### src/rtl/request_encoder_16to4.sv
// Latching 16-to-4 priority encoder: accumulates request strobes into a pending
// register and presents one granted index at a time under a valid/ack handshake.
module request_encoder_16to4 #(
  parameter bit ROUND_ROBIN = 1'b0
) (
  input  logic        Clock,
  input  logic        Reset_n,
  input  logic        Enable,
  input  logic [15:0] Request_In,
  input  logic [15:0] Mask,
  input  logic        Clear_All,
  input  logic        Ack,
  output logic [3:0]  Encoder_Output,
  output logic        Valid,
  output logic [15:0] Pending
);

  localparam int N = 16;
  localparam int W = 4;

  typedef enum logic {IDLE, GRANT} state_t;

  state_t         state_q, state_d;
  logic [N-1:0]   pend_q, pend_d;
  logic [W-1:0]   enc_q, enc_d;
  logic [W-1:0]   ptr_q, ptr_d;

  logic [N-1:0]   elig;
  logic [N-1:0]   clr;
  logic           ack_fire;
  logic [W-1:0]   start;
  logic [W-1:0]   idx;
  logic [W-1:0]   win_idx;
  logic           win_found;

  assign Valid          = (state_q == GRANT);
  assign Encoder_Output = enc_q;
  assign Pending        = pend_q;
  assign elig           = pend_q & ~Mask;
  assign ack_fire       = Valid & Ack;
  assign start          = ROUND_ROBIN ? ptr_q : '0;

  for (genvar g = 0; g < N; g++) begin : g_clr
    assign clr[g] = ack_fire && (enc_q == W'(g));
  end

  // Scan from the farthest offset down so the nearest set bit at/after start wins.
  always_comb begin
    win_found = 1'b0;
    win_idx   = '0;
    idx       = '0;
    for (int i = N - 1; i >= 0; i--) begin
      idx = start + W'(i);
      if (elig[idx]) begin
        win_found = 1'b1;
        win_idx   = idx;
      end
    end
  end

  always_comb begin
    // Set beats clear, so a re-request during Ack stays pending.
    pend_d  = (pend_q & ~clr) | (Enable ? Request_In : '0);
    state_d = state_q;
    enc_d   = enc_q;
    ptr_d   = ptr_q;
    if (Clear_All) begin
      pend_d  = '0;
      state_d = IDLE;
    end else begin
      case (state_q)
        IDLE: begin
          if (win_found) begin
            enc_d   = win_idx;
            state_d = GRANT;
          end
        end
        GRANT: begin
          if (Ack) begin
            state_d = IDLE;
            ptr_d   = enc_q + W'(1);
          end
        end
        default: state_d = IDLE;
      endcase
    end
  end

  always_ff @(posedge Clock or negedge Reset_n) begin
    if (!Reset_n) begin
      state_q <= IDLE;
      pend_q  <= '0;
      enc_q   <= '0;
      ptr_q   <= '0;
    end else begin
      state_q <= state_d;
      pend_q  <= pend_d;
      enc_q   <= enc_d;
      ptr_q   <= ptr_d;
    end
  end

endmodule

### config.mk
export PLATFORM = ihp-sg13g2
export DESIGN_NAME = request_encoder_16to4
export DESIGN_NICKNAME = d
export VERILOG_FILES = /design/src/rtl/request_encoder_16to4.sv
export SDC_FILE = /design/constraint.sdc
export NUM_CORES = 1
export LEC_CHECK = 0
export BUFFER_PORTS_ARGS = -buffer_cell sg13g2_buf_2
export CAP_MARGIN = 20
export CELL_PAD_IN_SITES_DETAIL_PLACEMENT = 0
export CELL_PAD_IN_SITES_GLOBAL_PLACEMENT = 1
export CORE_MARGIN = 20
export CORE_UTILIZATION = 30
export DETAILED_ROUTE_END_ITERATION = 12
export PLACE_DENSITY_LB_ADDON = 0.1
export SYNTH_ARGS = -nofsm -noshare
export SYNTH_HDL_FRONTEND = slang
export SYNTH_SLANG_ARGS = --single-unit
### constraint.sdc
create_clock -name Clock -period 1.6 [get_ports Clock]
set_clock_uncertainty 0.05 [all_clocks]
set_input_delay 0.16 -clock Clock [delete_from_list [all_inputs] [get_ports Clock]]
set_output_delay 0.16 -clock Clock [all_outputs]
set_load 0.01 [all_outputs]
# Word level (Yosys, flattened, before mapping)
# Index checks and enable logic that the tools add are counted.
[totals]
wordCells = 82
ff_bits = 21
output_inout_bits = 21
[op_classes]
n_eq_ne = 15
mux = 38
reduce_logical = 18
bitwise = 8
[ops]
columns = ["op", "count"]
rows = [
  ["4-bit two-way mux", 16],
  ["16-bit bitwise AND", 2],
  ["4-bit == test (second input constant)", 8],
  ["16-bit two-way mux", 2],
  ["16-bit NOT", 2],
  ["1-bit two-way mux", 19],
  ["4-bit by 3-bit == test with 1-bit output (second input constant)", 4],
  ["1-bit logical AND", 16],
  ["16-bit bitwise OR", 1],
  ["4-bit by 2-bit == test with 1-bit output (second input constant)", 2],
  ["4-bit by 1-bit == test with 1-bit output (second input constant)", 1],
  ["4-bit zero test", 1],
  ["3-bit AND reduction", 1],
  ["1-bit NOT", 2],
  ["1-bit case mux with 2 select lines", 1],
  ["1-bit bitwise AND", 1],
]

# Depth between registers and ports, before layout
# Gate-level depths: netlist of the first run.
[logic_depth]
ltp_word = 21
ltp_mapped = 6
mapped_depth_nobuf = 5

# Least setup slack after synthesis of the first run
# OpenSTA, ideal clock, no wires.
[synth_path]
path_kind = "register to register"
start = "reg pend_q[4], in the netlist Pending[4]"
end = "reg enc_q[0], in the netlist Encoder_Output[0]"
setup_time_ns = 0.119
arrival_ns = 0.847
path_stages_with_launch = 6
period_less_slack_ns = 1.016
path_slack_ns = 0.584
cell_sequence = "dfrbpq_1 nor2b_2 nor4_2 and4_1 nor2_1 mux2_1"
[synth_between]
elab_chain_cells = 7
[synth_rtl]
columns = ["element", "line", "source"]
rows = [
  ["start, declared", "24", "logic [N-1:0] pend_q, pend_d;"],
  ["start signal, assigned", "97", "pend_q <= pend_d;"],
  ["16-bit bitwise AND (*)", "39", "assign elig = pend_q & ~Mask;"],
  ["1-bit two-way mux (5 in series)", "54", "if (elig[idx]) begin"],
  ["3-bit AND reduction (no line)", "n/a", ""],
  ["end signal, assigned", "98", "enc_q <= enc_d;"],
  ["end, declared", "25", "logic [W-1:0] enc_q, enc_d;"],
]
# Mark *: on every way between the ends. The rest lies on a longest branch, timed or not.
# A chain may end at the register's enable or synchronous reset.

# Worst setup path after layout of the first run
[layout_path]
start = "reg pend_q[12], in the netlist Pending[12]"
end = "reg enc_q[0], in the netlist Encoder_Output[0]"
[layout_between]
elab_chain_cells = 15
[layout_rtl]
columns = ["element", "line"]
rows = [
  ["16-bit bitwise AND (*)", "39"],
  ["1-bit two-way mux (13 in series)", "54"],
  ["3-bit AND reduction (no line)", "n/a"],
]
# Marked as above.

==> implementation parameters, run 1 <==
Parameter                              Value

Synthesis
  Share of the synthesized netlist area taken by xor and xnor gates ... 0%
  Post-synthesis compound-gate area fraction ... between 10% and 20%
  Leading area contributor after synthesis ... dfrbpq_1
  Number of warning messages in the yosys log ... 1
  Fraction of the mapped netlist area in simple logic gates ... 34.1%
  Distinct cell type count after synthesis ... 21
  Main combinational cell family by area after synthesis ... simple AND/OR/NAND/NOR gates
  Post-Syn Instances ... about 150
  Post-synth net total ... 190
  Average cell area after synthesis ... between 10 and 15 µm²
  Seq cells post-synth ... 21
  Area share of the largest cell type after synthesis ... between 40 and 50%
  Share of cell area taken by muxes after synthesis ... 0.799%
  Cell area after synthesis ... ~0.0023 mm²
  Top area cells in the synthesized netlist ... dfrbpq_1 45%, nor2_1 6.1%, nand2_1 5.8%
  Part of the Yosys area used for sequential elements ... between 40 and 50%

Route
  Number of detailed-route iterations in the first pass ... 4
  Detailed Route WL ... between 6 and 7 mm
  Detailed-route DRC error count ... 0
  Via-per-instance ratio ... 5.92
  Detailed-route via count ... roughly 1300
  Routed wire length per instance ... around 29 µm
  Antenna Nets Post-Route ... 0
  DRT iter0 DRCs ... 84

CTS
  Post-CTS resize count ... 0
  CTS sink count ... 21
  Root Buffer Master ... buf_4
  Cts bufs inserted ... 5
  CTS tree ... built
  Count of hold-fix buffers inserted at cts ... 0
  Post-CTS setup repair buffer count ... 0
  Clock transition at the register clock pins on the worst setup and hold paths after CTS ... approximately 0.05 ns
  CTS HTree Levels ... 2
  Maximum buffer depth of the clock tree ... 2
  Clock insertion delay at the later pin of the skew report ... ~0.19 ns

Global route
  All-Layer GR Usage ... 5.48%
  Pin count of the biggest net entering global routing ... 9
  Number of antenna violations at the first check in global routing ... 0
  Remaining global-route overflow ... 0
  Via count of the first global-routing pass ... 1365
  First-pass GRT wire length ... slightly above 9 mm

Power
  Leakage power of the design ... between 200 and 300 nW
  Maximum vdd drop ... 3.02 mV
  Ratio of total power to cell area ... around 470 mW/mm²

Setup path
  Worst setup SP type ... flip-flop
  Max Fanout on Critical Path ... 4
  Endpoint kind of the worst setup timing path ... flip-flop
  Kind of critical path ... reg -> reg
  Data required time of the worst path ... ~1.6 ns
  Data arrival at the endpoint of the critical path ... ~1.2 ns
  Setup slack of the most critical reg-to-reg path ... between 0.4 and 0.5 ns

STA
  Maximum frequency from static timing analysis ... around 0.88 GHz
  Smallest setup slack after layout ... approximately 0.46 ns
  Setup repair after global routing missed its margin ... false
  Tmin final ... between 1 and 1.5 ns
  Count of final hold-check violations ... 0
  Final max-slew violation count ... 0
  Tightest Pin Transition ... 0.309 ns
  Setup Viol. Count Final ... 0
  Final worst-path cycle share ... 71.0%
  Max-fanout violation count ... 0
  Post-Route Setup TNS ... 0 ns
  Worst slew margin ... between 80 and 90%

Layout
  Reg area ... 0.00103 mm²
  Leading cell type in the layout, fill and taps excluded ... buf_2
  Synth-to-layout area growth ... 28.0%
  Fill cells ... 478
  Area of the multi-input gates ... 0.00118 mm²
  Antenna cell count ... 0
  Fraction of layout instances using a drive strength above 1 ... about 33%
  Commonest cells after routing, fill and taps aside ... 57 x buf_2, 21 x dfrbpq_1, 19 x nor2_1
  Net count of the finished layout ... around 260

Placement
  Total of buffers placed on input and output ports ... 57
  Worst Setup Slack post-DPL ... around 0.48 ns
  Weighted congestion at the end of routability-driven global placement ... ~0.54
  Total half-perimeter wirelength after legalization and detailed placement ... ~5.4 mm

Floorplan
  Number of tapcells ... 0
  Die outline area ... about 0.016 mm²
  Core area ... around 0.007 mm²
  Cell Rows ... 22
  Count of boundary I/O pins ... just under 60
  DIE HEIGHT ... about 130 µm
  Die Span X ... 127 µm
  Starting Density ... roughly a third

Job
  Number of max-cap violations ... 0

Outcome
  Result of the run ... completed

Hold path
  HP Class ... in -> reg
## critical path: stages, from the launching register on
cell and delay, ns:
dfrbpq_1 0.19, nor2b_1 0.10, nor4_2 0.27, and4_1 0.23, nor2_1 0.05, mux2_1 0.12
## cells in the mapped netlist
cell type / n
nand2_1: 18
nor2b_1: 11
nor2b_2: 7
o21ai_1: 13
nor4_1: 2
nor2_1: 19
inv_1: 5
mux2_1: 1
a21oi_1: 14
a221oi_1: 3
buf_1: 4
dfrbpq_1: 21
a22oi_1: 9
nand4_1: 4
or4_1: 2
nor3_1: 2
or2_1: 3
and4_1: 2
nor4_2: 3
nand2b_1: 9
inv_2: 1
## worst paths after layout
| path | from | end | cells after the start |
|---|---|---|---|
| max | Pending[12] | Encoder_Output[0] | 5 |
| min | Clear_All | Pending[7] | 2 |
| max reg2reg | Pending[12] | Encoder_Output[0] | 5 |
| min reg2reg | Pending[6] | Pending[6] | 2 |
| max in group asynchronous | Reset_n | Pending[14] | 2 |
| min in group asynchronous | Reset_n | Pending[7] | 1 |
## layer usage
| layer | track usage, % | wire length [µm] |
|---|---|---|
| Metal5 | 0 | 1 |
| Metal4 | 0 | 177 |
| Metal3 | 8.85 | 2890 |
| Metal2 | 13.7 | 3340 |
## registers in the layout, summed over array words and instances, names as in the netlist
name / count
Encoder_Output: 4
Pending: 16
Valid: 1
## area by class of cell
cell class / instances / area share [%]
multi-input combinational: 122 / 40.5
inverter: 6 / 1.19
clock buffer: 5 / 2.50
timing repair buffer: 65 / 19.8
clock inverter: 3 / 0.562
sequential: 21 / 35.4
## cell families (layout without fill, tap and decap cells)
kind of cell | Yosys count | after routing
AOI/OAI and AO/OA | 39 | 39
DFF | 21 | 21
buffers and inverters | 10 | 79
and+or+nand+nor | 82 | 82
muxes | 1 | 1
## metrics by stage
step	cell area [µm²]	hold WS (ns)	cells	total power, mW	utilization (%)
floorplan	2270	0.207	153	0.998	-
global placement	2820	0.253	214	1.15	39.2
detailed placement	2820	0.257	214	1.15	39.2
CTS	2900	0.0503	222	1.39	40.4
global route	2900	0.0534	222	1.44	40.4
finish	2900	0.0536	222	1.38	40.4
## power breakdown
| group | internal [mW] | switching, mW | total [mW] |
|---|---|---|---|
| sequential | 0.787 | 0.0558 | 0.843 |
| combinational | 0.142 | 0.153 | 0.295 |
| clock | 0.121 | 0.121 | 0.242 |
(Power assumes the default switching activity.)
==> run 2, diff against run 1 <==
==> constraint.sdc (replaced) <==
create_clock -name Clock -period 1.1 [get_ports Clock]
set_clock_uncertainty 0.05 [all_clocks]
set_input_delay 0.11 -clock Clock [delete_from_list [all_inputs] [get_ports Clock]]
set_output_delay 0.11 -clock Clock [all_outputs]
set_load 0.01 [all_outputs]
==> run 2 against run 1 <==
Net effect: first-iteration DRC count decreased by 21%; clock power increased by 51%; combinational power increased by 65%; wire length increased by 3.4%; utilization rose by 2.1 points; worst hold slack lost 0.049 ns; largest cell class unchanged; highest routed layer is now Metal4.
==> implementation parameters, run 2 (synthesis gave the netlist of run 1 again) <==
Parameter                              Value

CTS
  Cts bufs inserted ... 5 (unchanged)
  CTS HTree Levels ... 2 (unchanged)
  Clock transition at the register clock pins on the worst setup and hold paths after CTS ... 0.05 ns (about the same)
  Root Buffer Master ... buf_4
  Maximum buffer depth of the clock tree ... 2 (unchanged)
  CTS sink count ... 21 (unchanged)
  Count of hold-fix buffers inserted at cts ... 0 (unchanged)
  Clock insertion delay at the later pin of the skew report ... 0.19 ns (about the same)
  CTS tree ... built

Global route
  First-pass GRT wire length ... 9.68 mm (+3.8%)
  Pin count of the biggest net entering global routing ... 9 (unchanged)
  Remaining global-route overflow ... 0 (unchanged)
  Via count of the first global-routing pass ... 1455 (+6.6%)
  All-Layer GR Usage ... 5.63% (+0.15 points)
  Number of antenna violations at the first check in global routing ... 0 (unchanged)

Floorplan
  Core area ... 0.00719 mm² (unchanged)
  Count of boundary I/O pins ... 58 (unchanged)
  Die outline area ... 0.0161 mm² (unchanged)
  Die Span X ... 127 µm (unchanged)
  Starting Density ... 31.6% (unchanged)
  DIE HEIGHT ... 127 µm (unchanged)
  Cell Rows ... 22 (unchanged)
  Number of tapcells ... 0 (unchanged)

STA
  Maximum frequency from static timing analysis ... 0.938 GHz (+6.5%)
  Tightest Pin Transition ... 0.215 ns (-0.0943 ns)
  Final worst-path cycle share ... 96.9% (+26 points)
  Count of final hold-check violations ... 0 (unchanged)
  Max-fanout violation count ... 0 (unchanged)
  Smallest setup slack after layout ... 0.0341 ns (-0.431 ns)
  Tmin final ... 1.07 ns (-0.0693 ns)
  Setup repair after global routing missed its margin ... true
  Final max-slew violation count ... 0 (unchanged)
  Worst slew margin ... 91.4% (+3.8 points)
  Setup Viol. Count Final ... 0 (unchanged)

Layout
  Antenna cell count ... 0 (unchanged)
  Net count of the finished layout ... 275 (+6.6%)
  Fraction of layout instances using a drive strength above 1 ... 35.1% (+2.3 points)
  Synth-to-layout area growth ... 34.5%
  Max FFs per register ... 16 (unchanged)
  Fill cells ... 489 (+2.3%)
  Commonest cells after routing, fill and taps aside ... 60 x buf_2, 22 x buf_1, 19 x nor2_1
  Leading cell type in the layout, fill and taps excluded ... buf_2
  Core utilization of the finished layout ... 42.5% (+2.1 points)
  Post-route non-filler standard cell count ... 239 (+7.7%)

Setup path
  Data arrival at the endpoint of the critical path ... 1.09 ns (-0.07 ns)
  Worst setup SP type ... flip-flop
  Endpoint kind of the worst setup timing path ... flip-flop
  Kind of critical path ... reg -> reg
  Data required time of the worst path ... 1.13 ns (-0.50 ns)
  Setup slack of the most critical reg-to-reg path ... 0.03 ns (-0.43 ns)
  Max Fanout on Critical Path ... 4 (unchanged)

Route
  Detailed-route DRC error count ... 0 (unchanged)
  Via-per-instance ratio ... 5.80 (-2.0%)
  DRT iter0 DRCs ... 66 (-21%)
  Detailed Route WL ... 6.62 mm (+3.4%)
  Routed wire length per instance ... 27.7 µm (-4.0%)
  WL Metal3 ... 3.01 mm (+4.0%)
  Detailed-route via count ... 1386 (+5.5%)
  Antenna Nets Post-Route ... 0 (unchanged)
  Number of detailed-route iterations in the first pass ... 4 (unchanged)
  Metal4 Wirelength ... 121 µm (-32%)
  Metal2 WL ... 3.50 mm (+4.8%)

Outcome
  Result of the run ... completed

Power
  Maximum vdd drop ... 6.92 mV (+130%)
  Leakage power of the design ... 266 nW (-3.6%)
  Total Power Consumption ... 2.06 mW (+50%)
  Ratio of total power to cell area ... 676 mW/mm² (+42%)

Placement
  Weighted congestion at the end of routability-driven global placement ... 0.539 (-0.94%)
  Cell count after placement ... 226 (+5.6%)
  Total of buffers placed on input and output ports ... 57 (unchanged)
  Worst Setup Slack post-DPL ... 0.0466 ns (-0.435 ns)
  Total half-perimeter wirelength after legalization and detailed placement ... 5.56 mm (+3.5%)

Hold path
  HP Class ... in -> reg

Job
  Number of max-cap violations ... 0 (unchanged)
[run 2: changes by cell type in the layout (fill, tap and decap cells not counted), sizes merged]
cell | before | now
buf | 70 | 87
[run 2: worst max-delay path, stage by stage (launching register included)]
cell and delay (ns):
dfrbpq_1 0.19, nor2b_2 0.11, nor4_2 0.19, and4_1 0.22, nor2_1 0.06, mux2_1 0.13
[run 2: final timing paths]
path | startpoint | to | cells past startpoint
max | Pending[8] | Encoder_Output[0] | 5
min in group asynchronous | Reset_n | Pending[1] | 1
min | Clear_All | Pending[1] | 2
max reg2reg | Pending[8] | Encoder_Output[0] | 5
min reg2reg | Pending[6] | Pending[6] | 2
max in group asynchronous | Reset_n | Pending[2] | 2
[run 2: metrics by stage]
step                      TNS [ns]  hold WS [ns]  cell area, µm²
after floorplan                  0         0.157            2270
after global placement           0         0.202            2910
after detailed placement         0         0.209            2910
after CTS                        0      0.000950            3000
after global routing       -0.0117       0.00242            3050
final                            0       0.00460            3050
[run 2: per-layer routing]
metal,track usage (%),part of all wire [%]
Metal2,13.8,53
Metal3,9.23,45
Metal4,0.0890,1.8
Metal5,0,0
[run 2: repair_timing]
action | 4_1_cts | 5_1_grt
setup buffers | 0 | 5
setup endpoints to repair | 0 | 4
gates resized for setup | 0 | 8
hold endpoints to repair | 0 | 0
[run 2: final cells by class]
type / count / area (µm²) / share of cell area (%)
clock buffers: 5 / 72.6 / 2.38
clock inverters: 3 / 16.3 / 0.535
inverters: 6 / 34.5 / 1.13
multi-input cells: 122 / 1190 / 38.9
flip-flops and latches: 21 / 1040 / 34.0
repair buffers: 82 / 704 / 23.1
[run 2: power breakdown]
group	internal, mW	total [mW]	switching [mW]
Sequential	1.15	1.21	0.0630
Clock	0.176	0.366	0.189
Combinational	0.231	0.487	0.256
Total	1.55	2.06	0.508
==> run 3, diff against run 2 <==
--- a/config.mk
+++ b/config.mk
@@ -10,9 +10,10 @@
 export CELL_PAD_IN_SITES_DETAIL_PLACEMENT = 0
 export CELL_PAD_IN_SITES_GLOBAL_PLACEMENT = 1
 export CORE_MARGIN = 20
-export CORE_UTILIZATION = 30
+export CORE_UTILIZATION = 35
 export DETAILED_ROUTE_END_ITERATION = 12
 export PLACE_DENSITY_LB_ADDON = 0.1
 export SYNTH_ARGS = -nofsm -noshare
 export SYNTH_HDL_FRONTEND = slang
 export SYNTH_SLANG_ARGS = --single-unit
+export TNS_END_PERCENT = 30
==> constraint.sdc (replaced) <==
create_clock -name Clock -period 1.35 [get_ports Clock]
set_clock_uncertainty 0.05 [all_clocks]
set_input_delay 0.135 -clock Clock [delete_from_list [all_inputs] [get_ports Clock]]
set_output_delay 0.135 -clock Clock [all_outputs]
set_load 0.01 [all_outputs]
==> run 3 against run 2 <==
Net effect: non-clock buffer count down 17; sequential cell count unchanged; count of clock-buffer cells in the layout unchanged; critical endpoint unchanged; critical path depth unchanged; critical path type unchanged; die area shrank 9.9%; cell count is 7.1% lower; via count shrank 7.6%.
==> implementation parameters, run 3 (synthesis gave the netlist of run 1 again) <==
Parameter                              Value

CTS
  CTS sink count ... 21 (unchanged)
  Post-CTS setup repair buffer count ... 0 (unchanged)
  Cts bufs inserted ... 5 (unchanged)
  Root Buffer Master ... buf_4
  Count of hold-fix buffers inserted at cts ... 0 (unchanged)
  Clock insertion delay at the later pin of the skew report ... 0.20 ns (about the same)
  CTS HTree Levels ... 2 (unchanged)
  Clock transition at the register clock pins on the worst setup and hold paths after CTS ... 0.05 ns (about the same)
  Maximum buffer depth of the clock tree ... 2 (unchanged)
  Post-CTS resize count ... 0 (unchanged)
  CTS tree ... built

STA
  Worst slew margin ... 87.3% (-4.1 points)
  Tmin final ... 1.11 ns (+0.0396 ns)
  Final worst-path cycle share ... 81.9% (-15 points)
  Final max-slew violation count ... 0 (unchanged)
  Smallest setup slack after layout ... 0.245 ns (+0.210 ns)
  Post-Route Setup TNS ... 0 ns (unchanged)
  Final hold slack ... 0.0314 ns (+0.0268 ns)
  Setup Viol. Count Final ... 0 (unchanged)
  Tightest Pin Transition ... 0.318 ns (+0.103 ns)
  Max-fanout violation count ... 0 (unchanged)
  Count of final hold-check violations ... 0 (unchanged)
  Setup repair after global routing missed its margin ... false
  Maximum frequency from static timing analysis ... 0.905 GHz (-3.6%)

Floorplan
  Count of boundary I/O pins ... 58 (unchanged)
  Number of tapcells ... 0 (unchanged)
  Die outline area ... 0.0145 mm² (-9.9%)
  Core area ... 0.00606 mm² (-16%)
  Starting Density ... 37.5% (+5.9 points)
  Die Span X ... 121 µm (-5.1%)
  Cell Rows ... 20 (-9.1%)
  DIE HEIGHT ... 121 µm (-5.1%)

Layout
  Fill cells ... 388 (-21%)
  Max FFs per register ... 16 (unchanged)
  Final standard cell area without fillers ... 0.00290 mm² (-4.9%)
  Antenna cell count ... 0 (unchanged)
  Leading cell type in the layout, fill and taps excluded ... buf_2
  Area of the multi-input gates ... 0.00118 mm² (-0.92%)
  Synth-to-layout area growth ... 28.0%
  Reg area ... 0.00103 mm² (-0.87%)
  Net count of the finished layout ... 258 (-6.2%)
  Fraction of layout instances using a drive strength above 1 ... 32.9% (-2.3 points)
  Commonest cells after routing, fill and taps aside ... 57 x buf_2, 21 x dfrbpq_1, 19 x nor2_1

Power
  Leakage power of the design ... 209 nW (-22%)
  Total Power Consumption ... 1.64 mW (-21%)
  Maximum vdd drop ... 3.19 mV (-54%)
  Ratio of total power to cell area ... 564 mW/mm² (-16%)

Route
  WL Metal3 ... 2.83 mm (-5.9%)
  Via-per-instance ratio ... 5.77 (-0.50%)
  DRT iter0 DRCs ... 50 (-24%)
  Metal4 Wirelength ... 91 µm (-25%)
  Routed wire length per instance ... 27.6 µm (-0.55%)
  Metal2 WL ... 3.20 mm (-8.5%)
  Number of detailed-route iterations in the first pass ... 4 (unchanged)
  Detailed-route via count ... 1281 (-7.6%)
  Detailed-route DRC error count ... 0 (unchanged)
  Detailed Route WL ... 6.12 mm (-7.6%)
  Antenna Nets Post-Route ... 0 (unchanged)

Setup path
  Sum of buffers and inverters on the critical path ... 0 (unchanged)
  Reg-to-reg endpoint ... Encoder_Output[0]
  Kind of critical path ... reg -> reg
  Data required time of the worst path ... 1.38 ns (+0.25 ns)
  Cell breakdown of the critical path ... nor2b_2, nor4_2, and4_1, nor2_1, mux2_1
  Reg-to-reg startpoint ... Pending[8]
  Worst setup SP type ... flip-flop
  R2R depth ... 5 (unchanged)
  Slowest cell delay on critical path ... 0.23 ns (about the same)
  WP depth ... 5 (unchanged)
  Endpoint kind of the worst setup timing path ... flip-flop
  Setup slack of the most critical reg-to-reg path ... 0.24 ns (+0.21 ns)
  Critical path's top delay family ... simple AND/OR/NAND/NOR gates
  Max Fanout on Critical Path ... 4 (unchanged)
  Data arrival at the endpoint of the critical path ... 1.13 ns (+0.04 ns)
  Slowest CP cell ... nor4_2

Hold path
  Cell count of the worst hold path ... 2 (unchanged)
  HP Class ... in -> reg
  Hold Startpoint ... Clear_All
  Hold worst-path end ... Pending[1]

Global route
  Remaining global-route overflow ... 0 (unchanged)
  Via count of the first global-routing pass ... 1398 (-3.9%)
  Number of antenna violations at the first check in global routing ... 0 (unchanged)
  Pin count of the biggest net entering global routing ... 9 (unchanged)
  First-pass GRT wire length ... 9.24 mm (-4.5%)
  All-Layer GR Usage ... 6.02% (+0.39 points)

Placement
  Weighted congestion at the end of routability-driven global placement ... 0.531 (-1.5%)
  Total half-perimeter wirelength after legalization and detailed placement ... 5.17 mm (-7.1%)
  Worst Setup Slack post-DPL ... 0.265 ns (+0.218 ns)
  Total of buffers placed on input and output ports ... 57 (unchanged)
  Area after detailed placement ... 0.00282 mm² (-3.2%)

Outcome
  Result of the run ... completed

Job
  Number of max-cap violations ... 0 (unchanged)
## run 3: metrics by stage
step,util (%),instances
2_1_floorplan,-,153
5_1_grt,47.9,222
4_1_cts,47.9,222
3_3_place_gp,46.5,214
6_report,47.9,222
3_5_place_dp,46.5,214
## run 3: worst max-delay path by stage
| stage | from | end | slack [ns] |
|---|---|---|---|
| after floorplan | Pending[4] | Encoder_Output[0] | 0.33 |
| after global placement | Pending[8] | Encoder_Output[0] | 0.28 |
| after detailed placement | Pending[15] | Encoder_Output[0] | 0.27 |
| after CTS | Pending[15] | Encoder_Output[0] | 0.24 |
| after global routing | Pending[11] | Encoder_Output[0] | 0.15 |
| final | Pending[8] | Encoder_Output[0] | 0.24 |
## run 3: final cells by class
class	count	share of cell area (%)
clock inverter	3	0.562
inverter	6	1.19
timing repair buffer	65	19.8
sequential	21	35.4
clock buffer	5	2.50
multi-input combinational	122	40.5
## run 3: power breakdown
group,switching [mW],internal (mW)
Clock,0.152,0.143
Sequential,0.0614,0.932
Combinational,0.182,0.168
Total,0.396,1.24
## run 3: metal layers
| metal | up-vias | GRT usage [%] | share of wire (%) |
|---|---|---|---|
| Metal3 | 19 | 10.1 | 46 |
| Metal1 | 693 | - | - |
| Metal4 | 0 | 0.133 | 1.5 |
| Metal2 | 569 | 14.4 | 52 |
| Metal5 | - | 0 | 0 |
